**config.mk**
```make
export PLATFORM = asap7
export DESIGN_NAME = mpls_ingress_dwrr_scheduler
export DESIGN_NICKNAME = d
export VERILOG_FILES = /design/src/rtl/mpls_ingress_dwrr_scheduler.sv
export SDC_FILE = /design/constraint.sdc
export NUM_CORES = 1
export LEC_CHECK = 0
export BUFFER_PORTS_ARGS = -buffer_cell BUFx2_ASAP7_75t_R
export CAP_MARGIN = 25
export CORE_ASPECT_RATIO = 1.4
export CORE_MARGIN = 1
export CORE_UTILIZATION = 57
export CORNER = BC
export DETAILED_ROUTE_END_ITERATION = 8
export MAX_ROUTING_LAYER = M5
export PLACE_DENSITY = 0.83
export SLEW_MARGIN = 25
export SYNTH_ARGS = -nofsm -noshare
export SYNTH_HDL_FRONTEND = slang
export SYNTH_SLANG_ARGS = --single-unit
```
**constraint.sdc**
```tcl
# times in ps, capacitances in fF
create_clock -name clk_i -period 759 [get_ports clk_i]
set_input_delay 75.9 -clock clk_i [delete_from_list [all_inputs] [get_ports clk_i]]
set_output_delay 75.9 -clock clk_i [all_outputs]
set_load 1 [all_outputs]
```
**src/rtl/mpls_ingress_dwrr_scheduler.sv**
```systemverilog
`default_nettype none
// ============================================================================
// Module   : mpls_ingress_dwrr_scheduler
// Purpose  : Deficit-weighted round-robin packet scheduler for the MPLS
//            ingress converged bus. Chooses which physical port owns the
//            converged-bus mux and holds that grant for whole packets. Each
//            port's byte share is set by a runtime-programmable quantum.
// Ports    : clk_i / reset_i    core clock, asynchronous active-high reset
//            req_i              per-port head-beat valid
//            beat_accept_i      handshake of the granted port's beat
//            beat_last_i        tlast of the accepted beat
//            beat_bytes_i       byte count of the accepted beat
//            quantum_wr_*_i     quantum programming (0 disables a port)
//            grant_o            one-hot mux select
//            grant_index_o      encoded grant
//            grant_valid_o      grant is live
//            deficit_neg_o      per-port deficit sign
// Options  : define MPLS_ING_SCHED_STATS_EN to add per-port packet/byte
//            counters with a combinational read port (stats_*).
// Revision : 1.0  initial release
// ============================================================================
module mpls_ingress_dwrr_scheduler #(
  parameter int NUM_PORTS       = 4,
  parameter int PORT_W          = (NUM_PORTS > 1) ? $clog2(NUM_PORTS) : 1,
  parameter int BEAT_BYTES_W    = 7,
  parameter int QUANTUM_W       = 16,
  parameter int DEFAULT_QUANTUM = 9600,
  parameter int DEFICIT_W       = QUANTUM_W + 2
) (
  input  logic                    clk_i,
  input  logic                    reset_i,
  input  logic [NUM_PORTS-1:0]    req_i,
  input  logic                    beat_accept_i,
  input  logic                    beat_last_i,
  input  logic [BEAT_BYTES_W-1:0] beat_bytes_i,
  input  logic                    quantum_wr_en_i,
  input  logic [PORT_W-1:0]       quantum_wr_port_i,
  input  logic [QUANTUM_W-1:0]    quantum_wr_data_i,
`ifdef MPLS_ING_SCHED_STATS_EN
  input  logic [PORT_W-1:0]       stats_rd_port_i,
  input  logic                    stats_clear_i,
  output logic [31:0]             stats_pkts_o,
  output logic [39:0]             stats_bytes_o,
`endif
  output logic [NUM_PORTS-1:0]    grant_o,
  output logic [PORT_W-1:0]       grant_index_o,
  output logic                    grant_valid_o,
  output logic [NUM_PORTS-1:0]    deficit_neg_o
);

  // Arithmetic is done one bit wider than the deficit so overflow can be
  // detected and clamped.
  localparam int SUM_W = DEFICIT_W + 1;
  localparam logic signed [SUM_W-1:0] DEF_MAX = $signed({2'b00, {(DEFICIT_W-1){1'b1}}});
  localparam logic signed [SUM_W-1:0] DEF_MIN = $signed({2'b11, {(DEFICIT_W-1){1'b0}}});
  localparam logic [PORT_W:0]   NUM_PORTS_EXT = (PORT_W+1)'(NUM_PORTS);
  localparam logic [PORT_W-1:0] LAST_PORT     = PORT_W'(NUM_PORTS-1);

  typedef enum logic [0:0] {
    ST_SELECT = 1'b0,
    ST_GRANT  = 1'b1
  } state_t;

  state_t                      state_q;
  logic [PORT_W-1:0]           ptr_q;
  logic [NUM_PORTS-1:0]        grant_q;
  logic [PORT_W-1:0]           grant_index_q;
  logic                        grant_valid_q;
  logic                        in_pkt_q;
  logic signed [DEFICIT_W-1:0] deficit_q [NUM_PORTS];
  logic signed [DEFICIT_W-1:0] deficit_d [NUM_PORTS];
  logic [QUANTUM_W-1:0]        quantum_q [NUM_PORTS];
  logic [NUM_PORTS-1:0]        deficit_neg_q;
  logic [NUM_PORTS-1:0]        deficit_neg_d;

  function automatic logic [PORT_W-1:0] next_port(input logic [PORT_W-1:0] p);
    return (p == LAST_PORT) ? '0 : p + PORT_W'(1);
  endfunction

  // --------------------------------------------------------------------------
  // Round-robin scan from the pointer: first eligible port wins; every port
  // visited before it is marked as passed over.
  // --------------------------------------------------------------------------
  logic                 scan_found;
  logic [PORT_W-1:0]    scan_sel;
  logic [NUM_PORTS-1:0] scan_pass;
  logic [PORT_W:0]      scan_idx;

  always_comb begin
    scan_found = 1'b0;
    scan_sel   = '0;
    scan_pass  = '0;
    scan_idx   = '0;
    for (int off = 0; off < NUM_PORTS; off++) begin
      scan_idx = {1'b0, ptr_q} + (PORT_W+1)'(off);
      if (scan_idx >= NUM_PORTS_EXT) begin
        scan_idx = scan_idx - NUM_PORTS_EXT;
      end
      if (!scan_found) begin
        if (req_i[scan_idx[PORT_W-1:0]] && (quantum_q[scan_idx[PORT_W-1:0]] != '0)) begin
          scan_found = 1'b1;
          scan_sel   = scan_idx[PORT_W-1:0];
        end else begin
          scan_pass[scan_idx[PORT_W-1:0]] = 1'b1;
        end
      end
    end
  end

  // --------------------------------------------------------------------------
  // Saturating deficit arithmetic: credit on selection, debit on each beat.
  // --------------------------------------------------------------------------
  logic signed [SUM_W-1:0]     add_sum;
  logic signed [SUM_W-1:0]     sub_diff;
  logic signed [DEFICIT_W-1:0] add_sat;
  logic signed [DEFICIT_W-1:0] sub_sat;
  logic                        add_pos;
  logic                        sub_pos;

  always_comb begin
    add_sum  = $signed({deficit_q[scan_sel][DEFICIT_W-1], deficit_q[scan_sel]})
             + $signed({{(SUM_W-QUANTUM_W){1'b0}}, quantum_q[scan_sel]});
    sub_diff = $signed({deficit_q[grant_index_q][DEFICIT_W-1], deficit_q[grant_index_q]})
             - $signed({{(SUM_W-BEAT_BYTES_W){1'b0}}, beat_bytes_i});
    add_sat  = (add_sum > DEF_MAX)  ? DEF_MAX[DEFICIT_W-1:0] : add_sum[DEFICIT_W-1:0];
    sub_sat  = (sub_diff < DEF_MIN) ? DEF_MIN[DEFICIT_W-1:0] : sub_diff[DEFICIT_W-1:0];
    add_pos  = !add_sat[DEFICIT_W-1] && (add_sat != '0);
    sub_pos  = !sub_sat[DEFICIT_W-1] && (sub_sat != '0);
  end

  // --------------------------------------------------------------------------
  // Deficit next-state and scheduling decisions.
  // --------------------------------------------------------------------------
  logic start_grant;
  logic skip_port;
  logic release_grant;

  always_comb begin
    deficit_d     = deficit_q;
    start_grant   = 1'b0;
    skip_port     = 1'b0;
    release_grant = 1'b0;
    case (state_q)
      ST_SELECT: begin
        // Idle or disabled ports lose any carried credit.
        for (int i = 0; i < NUM_PORTS; i++) begin
          if (scan_pass[i]) begin
            deficit_d[i] = '0;
          end
        end
        if (scan_found) begin
          deficit_d[scan_sel] = add_sat;
          if (add_pos) begin
            start_grant = 1'b1;
          end else begin
            skip_port = 1'b1;
          end
        end
      end
      ST_GRANT: begin
        if (beat_accept_i) begin
          deficit_d[grant_index_q] = sub_sat;
          // A port disabled mid-packet does not get a follow-on packet.
          if (beat_last_i && !(sub_pos && (quantum_q[grant_index_q] != '0))) begin
            release_grant = 1'b1;
          end
        end else if (!in_pkt_q && !req_i[grant_index_q]) begin
          // Between packets with nothing queued: give up the grant and the
          // leftover credit (deficit only survives while backlogged).
          release_grant            = 1'b1;
          deficit_d[grant_index_q] = '0;
        end
      end
      default: ;
    endcase
    for (int i = 0; i < NUM_PORTS; i++) begin
      deficit_neg_d[i] = deficit_d[i][DEFICIT_W-1];
    end
  end

  // --------------------------------------------------------------------------
  // Scheduler FSM with registered grant outputs.
  // --------------------------------------------------------------------------
  always_ff @(posedge clk_i or posedge reset_i) begin
    if (reset_i) begin
      state_q       <= ST_SELECT;
      ptr_q         <= '0;
      grant_q       <= '0;
      grant_index_q <= '0;
      grant_valid_q <= 1'b0;
      in_pkt_q      <= 1'b0;
      deficit_neg_q <= '0;
      for (int i = 0; i < NUM_PORTS; i++) begin
        deficit_q[i] <= '0;
      end
    end else begin
      deficit_q     <= deficit_d;
      deficit_neg_q <= deficit_neg_d;
      case (state_q)
        ST_SELECT: begin
          if (start_grant) begin
            state_q       <= ST_GRANT;
            grant_q       <= NUM_PORTS'(1) << scan_sel;
            grant_index_q <= scan_sel;
            grant_valid_q <= 1'b1;
            in_pkt_q      <= 1'b0;
          end else if (skip_port) begin
            ptr_q <= next_port(scan_sel);
          end
        end
        ST_GRANT: begin
          if (release_grant) begin
            state_q       <= ST_SELECT;
            grant_q       <= '0;
            grant_valid_q <= 1'b0;
            in_pkt_q      <= 1'b0;
            ptr_q         <= next_port(grant_index_q);
          end else if (beat_accept_i) begin
            in_pkt_q <= !beat_last_i;
          end
        end
        default: state_q <= ST_SELECT;
      endcase
    end
  end

  // Quantum table; a write only affects the next credit addition.
  always_ff @(posedge clk_i or posedge reset_i) begin
    if (reset_i) begin
      for (int i = 0; i < NUM_PORTS; i++) begin
        quantum_q[i] <= QUANTUM_W'(DEFAULT_QUANTUM);
      end
    end else if (quantum_wr_en_i && ({1'b0, quantum_wr_port_i} < NUM_PORTS_EXT)) begin
      quantum_q[quantum_wr_port_i] <= quantum_wr_data_i;
    end
  end

  assign grant_o       = grant_q;
  assign grant_index_o = grant_index_q;
  assign grant_valid_o = grant_valid_q;
  assign deficit_neg_o = deficit_neg_q;

`ifdef MPLS_ING_SCHED_STATS_EN
  // Per-port granted packet and byte counters; clear wins over a same-cycle
  // accept, and counters wrap.
  logic [31:0] stats_pkts_q  [NUM_PORTS];
  logic [39:0] stats_bytes_q [NUM_PORTS];

  always_ff @(posedge clk_i or posedge reset_i) begin
    if (reset_i) begin
      for (int i = 0; i < NUM_PORTS; i++) begin
        stats_pkts_q[i]  <= '0;
        stats_bytes_q[i] <= '0;
      end
    end else if (stats_clear_i) begin
      for (int i = 0; i < NUM_PORTS; i++) begin
        stats_pkts_q[i]  <= '0;
        stats_bytes_q[i] <= '0;
      end
    end else if (grant_valid_q && beat_accept_i) begin
      stats_bytes_q[grant_index_q] <= stats_bytes_q[grant_index_q] + 40'(beat_bytes_i);
      if (beat_last_i) begin
        stats_pkts_q[grant_index_q] <= stats_pkts_q[grant_index_q] + 32'd1;
      end
    end
  end

  assign stats_pkts_o  = stats_pkts_q[stats_rd_port_i];
  assign stats_bytes_o = stats_bytes_q[stats_rd_port_i];
`else
  // Statistics counters are not built in this configuration.
`endif

endmodule
`default_nettype wire

```
After elaboration in Yosys (flattened, before gate mapping)
Index checks and enable logic that the tools add are counted.
- logic and storage cells: 229
- flip-flop bits (word level): 151
- output and inout bits: 11
- input bits: 34
- bitwise gates (word level): 13
- reductions and logical operators: 33
- multiplexer cells: 119
- add/sub/neg operators: 11
- shift operators: 1
- equality and inequality tests: 8
- order comparisons: 25
- operators with widths (cell ; number):
    18-bit two-way mux ; 16
    72-bit two-way mux ; 3
    16-bit two-way mux ; 13
    16-bit binary-select mux with 2-bit select ; 6
    72-bit bitwise mux ; 2
    72-bit one-hot mux with 2 select lines ; 1
    16-bit nonzero test ; 5
    72-bit bitwise AND ; 1
    18-bit binary-select mux with 2-bit select ; 2
    18-bit demux with 2-bit select ; 2
    72-bit inverter ; 1
    64-bit bitwise mux ; 1
    4-bit two-way mux ; 9
    18-bit nonzero test ; 2
    1-bit two-way mux ; 33
    16-bit demux with 2-bit select ; 1
    2-bit two-way mux ; 16
    3-bit >= comparator (second input constant) ; 10
    2-bit inverter with 3-bit output ; 7
    18-bit by 17-bit adder with 19-bit output ; 1
    19-bit by 18-bit greater-than comparator with 1-bit output (second input constant) ; 1
    19-bit by 18-bit less-than comparator with 1-bit output (second input constant) ; 1
    18-bit by 8-bit subtractor with 19-bit output ; 1
    1-bit logical AND ; 16
    other kinds (23) ; 59

Logic depth before layout (Yosys ltp)
Gate-level depths: netlist of the first run.
- depth after elaboration: 30
- depth in mapped cells: 29
- gate-level depth less buffers: 22

Least setup slack after synthesis of the first run
No wires, ideal clock.
- path kind: flip-flop to flip-flop
- start point: reg grant_index_q[0], in the netlist grant_index_o[0]
- end point: reg ptr_q[0]
- slack: 22.8 ps
- data arrival time: 721.5 ps
- path buffers: 9
- cell stages (with the launch flop): 30
- data required time: 744.3 ps
- library setup time: 14.7 ps
- clock period less this slack: 736.2 ps
- cells stage by stage: DFFASRHQNx1 BUFx3 BUFx3 BUFx2 BUFx3 BUFx3 BUFx2 BUFx2 BUFx2 NAND2x1 OA211x2 AO21x1 FAx1 FAx1 OA31x2 OA31x2 AO21x1 AO21x1 OR2x2 OR5x1 OR3x1 OR2x2 BUFx2 AND2x2 OR5x1 OR5x1 AO21x1 AOI21x1 AO21x1 AO21x1
- word-level cells in the longest chain between the ends: 17
- elaborated cells on any way between the ends: 32
- those cells by class: add/sub (2); order compare (1); eq/ne (2); mux (16); bitwise (1); reduce/logical (10)
- ends and longest elaborated chain (item ; RTL line ; RTL):
    from (decl) ; 67 ; logic [PORT_W-1:0] grant_index_q;
    from (signal assigned) ; 204 ; grant_index_q <= scan_sel;
    2-bit inverter with 3-bit output (not written as such) ; 123, 164 ;
    18-bit binary-select mux with 2-bit select ; 123 ; sub_diff = $signed({deficit_q[grant_index_q][DEFICIT_W-1], deficit_q[grant_index_q]})
    18-bit two-way mux (not written as such) (2 in a row) ; 123 ;
    18-bit by 8-bit subtractor with 19-bit output ; 124 ; - $signed({{(SUM_W-BEAT_BYTES_W){1'b0}}, beat_bytes_i});
    19-bit by 18-bit less-than comparator with 1-bit output ; 126 ; sub_sat = (sub_diff < DEF_MIN) ? DEF_MIN[DEFICIT_W-1:0] : sub_diff[DEFICIT_W-1:0];
    18-bit two-way mux ; 126 ;
    18-bit nonzero test / 1-bit zero test (equally long branches) ; 128 ; sub_pos = !sub_sat[DEFICIT_W-1] && (sub_sat != '0);
    1-bit logical AND ; 128 ;
    1-bit logical AND ; 164 ; if (beat_last_i && !(sub_pos && (quantum_q[grant_index_q] != '0))) begin
    1-bit zero test ; 164 ;
    1-bit logical AND ; 164 ;
    1-bit two-way mux ; 164 ;
    1-bit two-way mux ; 161 ; if (beat_accept_i) begin
    1-bit two-way mux ; 143 ; case (state_q)
    2-bit by 1-bit inequality test with 1-bit output (no source line) ; -- ;
    3-bit AND reduction (no source line) ; -- ;
    to (signal assigned) ; 208 ; ptr_q <= next_port(scan_sel);
    to (signal assigned) ; 217 ; ptr_q <= next_port(grant_index_q);
    to (decl) ; 65 ; logic [PORT_W-1:0] ptr_q;
Parallel ways exist; a longest one is shown, timed or not. The select of a mux whose other input is x is not followed.
A chain may end at the register's enable or synchronous reset.

Worst setup path after layout of the first run
- start point: reg ptr_q[1]
- end point: reg grant_q[3], in the netlist grant_o[3]
- word-level cells in the longest chain between the ends: 29
- elaborated cells on any way between the ends: 82
- those cells by class: add/sub (8); order compare (5); eq/ne (1); shift (1); mux (50); bitwise (5); reduce/logical (12)
- ends and longest elaborated chain (item ; RTL line ; RTL):
    2-bit by 1-bit adder with 3-bit output, or another cell as far along ; 95 ; scan_idx = {1'b0, ptr_q} + (PORT_W+1)'(off);
    3-bit >= comparator, or another cell as far along ; 96 ; if (scan_idx >= NUM_PORTS_EXT) begin
    2-bit two-way mux / 2-bit inverter with 3-bit output (equally long branches) ; 96, 100 ;
    2-bit inverter with 3-bit output (not written as such) / 16-bit binary-select mux with 2-bit select (equally long branches) ; 100 ; if (req_i[scan_idx[PORT_W-1:0]] && (quantum_q[scan_idx[PORT_W-1:0]] != '0)) begin
    16-bit binary-select mux with 2-bit select / 16-bit two-way mux (equally long branches) ; 100 ;
    16-bit two-way mux (not written as such) ; 100 ;
    16-bit two-way mux (not written as such) / 16-bit nonzero test (equally long branches) ; 100 ;
    16-bit nonzero test / 1-bit logical AND (equally long branches) ; 100 ;
    [13 not listed] ; -- ;
    18-bit two-way mux ; 125 ; add_sat = (add_sum > DEF_MAX) ? DEF_MAX[DEFICIT_W-1:0] : add_sum[DEFICIT_W-1:0];
    18-bit nonzero test / 1-bit zero test (equally long branches) ; 127 ; add_pos = !add_sat[DEFICIT_W-1] && (add_sat != '0);
    1-bit logical AND ; 127 ;
    1-bit two-way mux ; 153 ; if (add_pos) begin
    1-bit two-way mux ; 151 ; if (scan_found) begin
    1-bit two-way mux ; 143 ;
    2-bit inequality test (no source line) ; -- ;
    2-bit AND reduction (no source line) ; -- ;
    to (signal assigned) ; 203 ; grant_q <= NUM_PORTS'(1) << scan_sel;
    to (decl) ; 66 ; logic [NUM_PORTS-1:0] grant_q;
Parallel ways exist; a longest one is shown, timed or not. The select of a mux whose other input is x is not followed.

==> results.json, run 1 <==
{
  "synth-xor-area-share_pct": 3.56,
  "slew_viol_final": 0,
  "status": "finished clean",
  "root_buffer": "BUFx8",
  "tns_ps": 0,
  "core_area_sq_um": 328,
  "area_growth_pct": 7.63,
  "gr-total-overflow": 0,
  "endpoint_kind": "flop",
  "wl_per_cell_microns": 2.87,
  "fp.dieH_microns": 23.6,
  "crit_arrival_ps": 754,
  "drc": 0,
  "setup_viol": 0,
  "tritoncts.num_buffers": 17,
  "clockBufferDepth": 2,
  "whs_ps": 32.4,
  "path_cells": "BUFx3, NOR2x2, AND3x1, OR4x1, AO22x2, AOI21x1, OAI21x1, AO222x2, OA21x2, OR2x2, FAx1, INVx1, MAJx2, AO211x2, OA211x2, OA221x2, XNOR2x2, AND5x1, AND5x1, AO211x2, OA21x2",
  "drv_cap": 0,
  "grt_usage_pct": 19.1,
  "synth-seq-area-share_pct": 29.3,
  "path_clk_slew_ps": 13,
  "fmax_ghz": 1.41,
  "vias": 15800,
  "finClkSkew_ps": 7.59,
  "firstDrtPassIters": 4,
  "cp_slowest_stage_delay_ps": 71,
  "crit_fanout": 32,
  "synth_cells": 1478,
  "cts_resized": 0,
  "grt_max_degree": 93,
  "drtIter0Drc": 395,
  "place_worst_setup_slack_ps": 69.0,
  "nNetsFinal": 1628,
  "post-cts-setup-buffer-count": 0,
  "avgViaCountPerCell": 8.95,
  "synth_area_per_cell_sq_um": 0.129,
  "yosys.area_share.simple_pct": 21.5,
  "post-route-period-util_pct": 93.4,
  "synth_area_sq_um": 190,
  "synth_comb_area_leader": "compound AO/OA/AOI/OAI gates",
  "cts_htree_levels": 4,
  "relSlewSlack_pct": 33.3,
  "synth.distinct_cells": 48,
  "clock_sinks": 147,
  "dieArea_sq_um": 412,
  "synthArstFlopShare_pct": 100,
  "startpoint": "ptr_q[1]$_DFFE_PP0P_",
  "drive_gt1_share_pct": 36.3,
  "cts_tree": "done",
  "ys_ff_latch": 147,
  "hold_class": "in -> reg",
  "post-route-util_pct": 62.4,
  "dieWidth_microns": 17.4,
  "yosys.area_share.adder_pct": 1.19,
  "diodes": 0,
  "grt_first_pass_wirelength_microns": 7630,
  "drtAntennaViolNets": 0,
  "place_congestion": 0.718,
  "fin_crit_ps": 709,
  "dpl.hpwl_microns": 3650,
  "rows": 79,
  "worstHoldStart": "quantum_wr_data_i[4]",
  "rsz0062_at_grt": "no",
  "placement.io_buffers": 44,
  "cp_slowest_cell": "OAI21x1",
  "synthFlopType": "DFFASRHQNx1",
  "cts_hold_buf": 0,
  "yosysWarnings": 1,
  "max_slew.worst_pin.slew_ps": 213,
  "synth-compound-area-share_pct": 37.5,
  "timing.rr.start": "ptr_q[1]$_DFFE_PP0P_",
  "initial_core_util_pct": 58.0,
  "io_pins": 45,
  "hold_viol_final": 0,
  "routed_wl_microns": 5050,
  "grt_pass1_vias": 13800,
  "fin_ws_ps": 49.8,
  "cp.required_ps": 804,
  "clkLatencyLatePin_ps": 64,
  "criticalPathCategory": "reg -> reg",
  "startpoint_type": "flop"
}
## cell type report
class | count | area (sq um)
fill | 1671 | 123
multi-input combinational | 1117 | 121
sequential | 147 | 55.7
tie | 147 | 6.43
clock buffer | 22 | 6.09
timing repair buffer | 64 | 5.48
tap | 158 | 4.61
inverter | 96 | 4.24
clock inverter | 10 | 0.875
## logic make-up after synthesis
logic type / after synthesis
AO/OA/AOI/OAI: 610
AND/OR/NAND/NOR: 450
buffers and inverters: 213
flip-flops: 147
XOR/XNOR: 42
adder cells (fa/ha/maj): 15
other: 1
## through the flow
stage	std cells	instance area (sq um)
after floorplan	1624	197
after global placement	1725	197
after detailed placement	1725	197
after CTS	1757	204
after global routing	1761	205
final	1761	205
## placed cells by master, fill, tap and decap left out, drive strengths merged, types with 11 or more instances in the layout
cell type / netlist / final
AOI21: 35 / 35
OR2: 33 / 33
OA22: 16 / 16
XNOR2: 28 / 28
AO22: 15 / 15
AND3: 27 / 27
DFFASRHQN: 147 / 147
INV: 96 / 106
AO21: 130 / 130
OAI22: 22 / 22
XOR2: 14 / 14
TIEHI: 1 / 147
AO222: 28 / 28
MAJ: 11 / 11
AND2: 87 / 87
OR3: 53 / 53
AND4: 30 / 30
AO221: 44 / 44
OA21: 160 / 160
OAI21: 41 / 41
NAND2: 142 / 142
OA211: 84 / 84
NOR2: 55 / 55
BUF: 117 / 86
## registers in the layout, indices dropped and copies added, names as in the netlist
register       flops
in_pkt_q           1
grant_o            4
quantum_q         64
deficit_q         69
grant_index_o      2
state_q            1
grant_valid_o      1
ptr_q              2
deficit_neg_o      3
## synthesized netlist by cell type, types with 30 or more instances
| master | count | area [sq um] |
|---|---|---|
| NAND2x1 | 141 | 12.3 |
| AOI21x1 | 35 | 4.08 |
| NOR2x1 | 54 | 4.72 |
| OR2x2 | 33 | 2.89 |
| BUFx2 | 104 | 7.58 |
| DFFASRHQNx1 | 147 | 55.7 |
| OR3x1 | 52 | 4.55 |
| OA211x2 | 84 | 9.80 |
| INVx1 | 95 | 4.16 |
| AO21x1 | 129 | 11.3 |
| AND2x2 | 87 | 7.61 |
| OA21x2 | 160 | 16.3 |
| OAI21x1 | 41 | 4.78 |
| AO221x1 | 44 | 6.42 |
| AND4x1 | 30 | 3.06 |
## per-layer routing
metal	part of all wire [%]	routed length, microns	GRT usage (%)
M7	0	0	-
M6	0	0	-
M5	5.4	271	5.52
M4	13	632	2.88
M3	52	2640	31.9
M2	30	1510	31.0
## worst paths after layout
check                      slack (ps)                        end  cells past startpoint
min in group asynchronous          39  quantum_q[52]$_DFFE_PP0P_                      2
min                                32  quantum_q[52]$_DFFE_PP0P_                      2
max in group asynchronous         586  quantum_q[29]$_DFFE_PP1P_                      3
max                                50     grant_o[3]$_DFFE_PP0P_                     21
min reg2reg                        39  grant_valid_o$_DFFE_PP0P_                      1
max reg2reg                        50     grant_o[3]$_DFFE_PP0P_                     21
## critical path, delay by kind of cell (launching register included)
kind / cells / cell delay, ps
xor gates and xnor gates: 1 / 27
adders and majority gates: 2 / 37
AOI/OAI and AO/OA: 10 / 351
DFF: 1 / 68
and+or+nand+nor: 6 / 147
buffers and inverters: 2 / 42
Power of run 1 is not shown: default switching activity piles up to over one toggle a cycle in this logic, so the estimate is an artifact.
==> run 2, diff against run 1 <==
Settings changed: CELL_PAD_IN_SITES_DETAIL_PLACEMENT set to 1, CELL_PAD_IN_SITES_GLOBAL_PLACEMENT set to 2, CORE_UTILIZATION 57 to 39, PLACE_DENSITY 0.83 to 0.84.
==> run 2 against run 1 <==
Effect of this change:
- largest cell class unchanged
- die area rose by 41%
- clock skew increased by 8.2 ps
- register-to-register slack is essentially flat
- worst hold slack got worse by 8.5 ps
- utilization is 20 points lower
- critical path type unchanged
==> results.json, run 2 (synthesis results as in run 1) <==
{
  "cts_resized": 0,
  "clkLatencyLatePin_ps": 70,
  "crit_arrival_ps": 752,
  "grt_pass1_vias": 14200,
  "reg2reg_to": "grant_index_o[1]$_DFFE_PP0P_",
  "dieArea_sq_um": 582,
  "hold_viol_final": 0,
  "fin_area_sq_um": 206,
  "largest_reg_flops": 69,
  "drv_cap": 0,
  "slew_viol_final": 0,
  "post-route-period-util_pct": 93.5,
  "final_common_cell": "OA21x2",
  "status": "finished clean",
  "endpoint_kind": "flop",
  "startpoint_type": "flop",
  "fp.dieH_microns": 28.1,
  "initial_core_util_pct": 39.4,
  "tns_ps": 0,
  "max_slew.worst_pin.slew_ps": 213,
  "reg2regPathDepth": 21,
  "clock_sinks": 147,
  "finClkSkew_ps": 15.7,
  "tritoncts.num_buffers": 17,
  "criticalPathCategory": "reg -> reg",
  "nNetsFinal": 1632,
  "rrSetupSlack_ps": 49,
  "worstHoldEndpoint": "quantum_q[23]$_DFFE_PP1P_",
  "vias": 15900,
  "worstHoldStart": "quantum_wr_data_i[7]",
  "final_cell_mix": "OA21x2, DFFASRHQNx1, TIEHIx1",
  "area_growth_pct": 8.33,
  "drtIter0Drc": 427,
  "setup_viol": 0,
  "rsz0062_at_grt": "no",
  "rows": 96,
  "routed_wl_microns": 6090,
  "fmax_ghz": 1.41,
  "drc": 0,
  "post-cts-setup-buffer-count": 0,
  "timing.rr.start": "ptr_q[0]$_DFFE_PP0P_",
  "cts_htree_levels": 4,
  "root_buffer": "BUFx8",
  "placement.io_buffers": 44,
  "clockBufferDepth": 2,
  "core_area_sq_um": 483,
  "path_clk_slew_ps": 12,
  "hold_depth": 2,
  "hold_class": "in -> reg",
  "firstDrtPassIters": 4,
  "relSlewSlack_pct": 33.5,
  "io_pins": 45,
  "grt_first_pass_wirelength_microns": 8800,
  "dieWidth_microns": 20.7,
  "crit_fanout": 35,
  "drtAntennaViolNets": 0,
  "cts_hold_buf": 0,
  "whs_ps": 24.0,
  "avgViaCountPerCell": 8.88,
  "fin_crit_ps": 710,
  "wl_per_cell_microns": 3.39,
  "cts_tree": "done",
  "cp.required_ps": 801,
  "grt_usage_pct": 16.2,
  "top_register": "deficit_q",
  "dpl.hpwl_microns": 4260,
  "dpl-instance-area_sq_um": 198,
  "diodes": 0,
  "drive_gt1_share_pct": 36.3,
  "gr-total-overflow": 0,
  "place_congestion": 0.706,
  "grt_max_degree": 91
}
## run 2: stage by stage
| step | setup slack (ps) | std cells | util, % |
|---|---|---|---|
| 6_report | 49.0 | 1796 | 42.7 |
| 5_1_grt | 31.1 | 1796 | 42.7 |
| 4_1_cts | 55.5 | 1790 | 42.5 |
| 3_5_place_dp | 62.6 | 1761 | 41.1 |
| 3_3_place_gp | 71.0 | 1761 | 41.1 |
| 2_1_floorplan | 22.8 | 1624 | - |
## run 2: layout make-up
| cell class | count | area, sq um |
|---|---|---|
| flip-flops and latches | 147 | 55.7 |
| well taps | 192 | 5.60 |
| tie cells | 147 | 6.43 |
| clock inverters | 7 | 0.554 |
| multi-input cells | 1117 | 121 |
| clock buffers | 22 | 6.36 |
| inverters | 96 | 4.24 |
| repair buffers | 68 | 5.89 |
| fillers | 3041 | 277 |
## run 2: worst max-delay path: stages (launching register included)
cell,delay (ps)
DFFASRHQNx1,72
BUFx3,38
AND2x2,23
AOI21x1,15
OR2x2,21
AO22x2,25
AO32x1,30
NAND3x2,41
NAND2x2,81
OA21x2,37
OR2x2,18
FAx1,13
INVx1,13
MAJx2,20
AO21x1,17
OA22x2,19
XNOR2x2,26
AND4x1,27
AND5x1,31
AND5x1,34
AO211x2,44
OA21x2,26
## run 2: worst max path at each step
stage                              endpoint  slack, ps  depth (start not counted)                         start
5_1_grt        grant_index_o[1]$_DFFE_PP0P_         31                         20          ptr_q[0]$_DFFE_PP0P_
2_1_floorplan          ptr_q[0]$_DFFE_PP0P_         23                         29  grant_index_o[0]$_DFFE_PP0P_
4_1_cts        grant_index_o[1]$_DFFE_PP0P_         55                         20          ptr_q[0]$_DFFE_PP0P_
3_5_place_dp           in_pkt_q$_DFFE_PP0P_         63                         20          ptr_q[0]$_DFFE_PP0P_
6_report       grant_index_o[1]$_DFFE_PP0P_         49                         21          ptr_q[0]$_DFFE_PP0P_
3_3_place_gp           in_pkt_q$_DFFE_PP0P_         71                         20          ptr_q[0]$_DFFE_PP0P_
## run 2: per-layer routing
| layer | routed length [microns] | GRT usage [%] |
|---|---|---|
| M4 | 510 | 2.10 |
| M6 | 0 | - |
| M7 | 0 | - |
| M3 | 3310 | 28.4 |
| M5 | 260 | 4.18 |
| M2 | 2010 | 25.1 |
Power of run 2 is left out for the same reason.
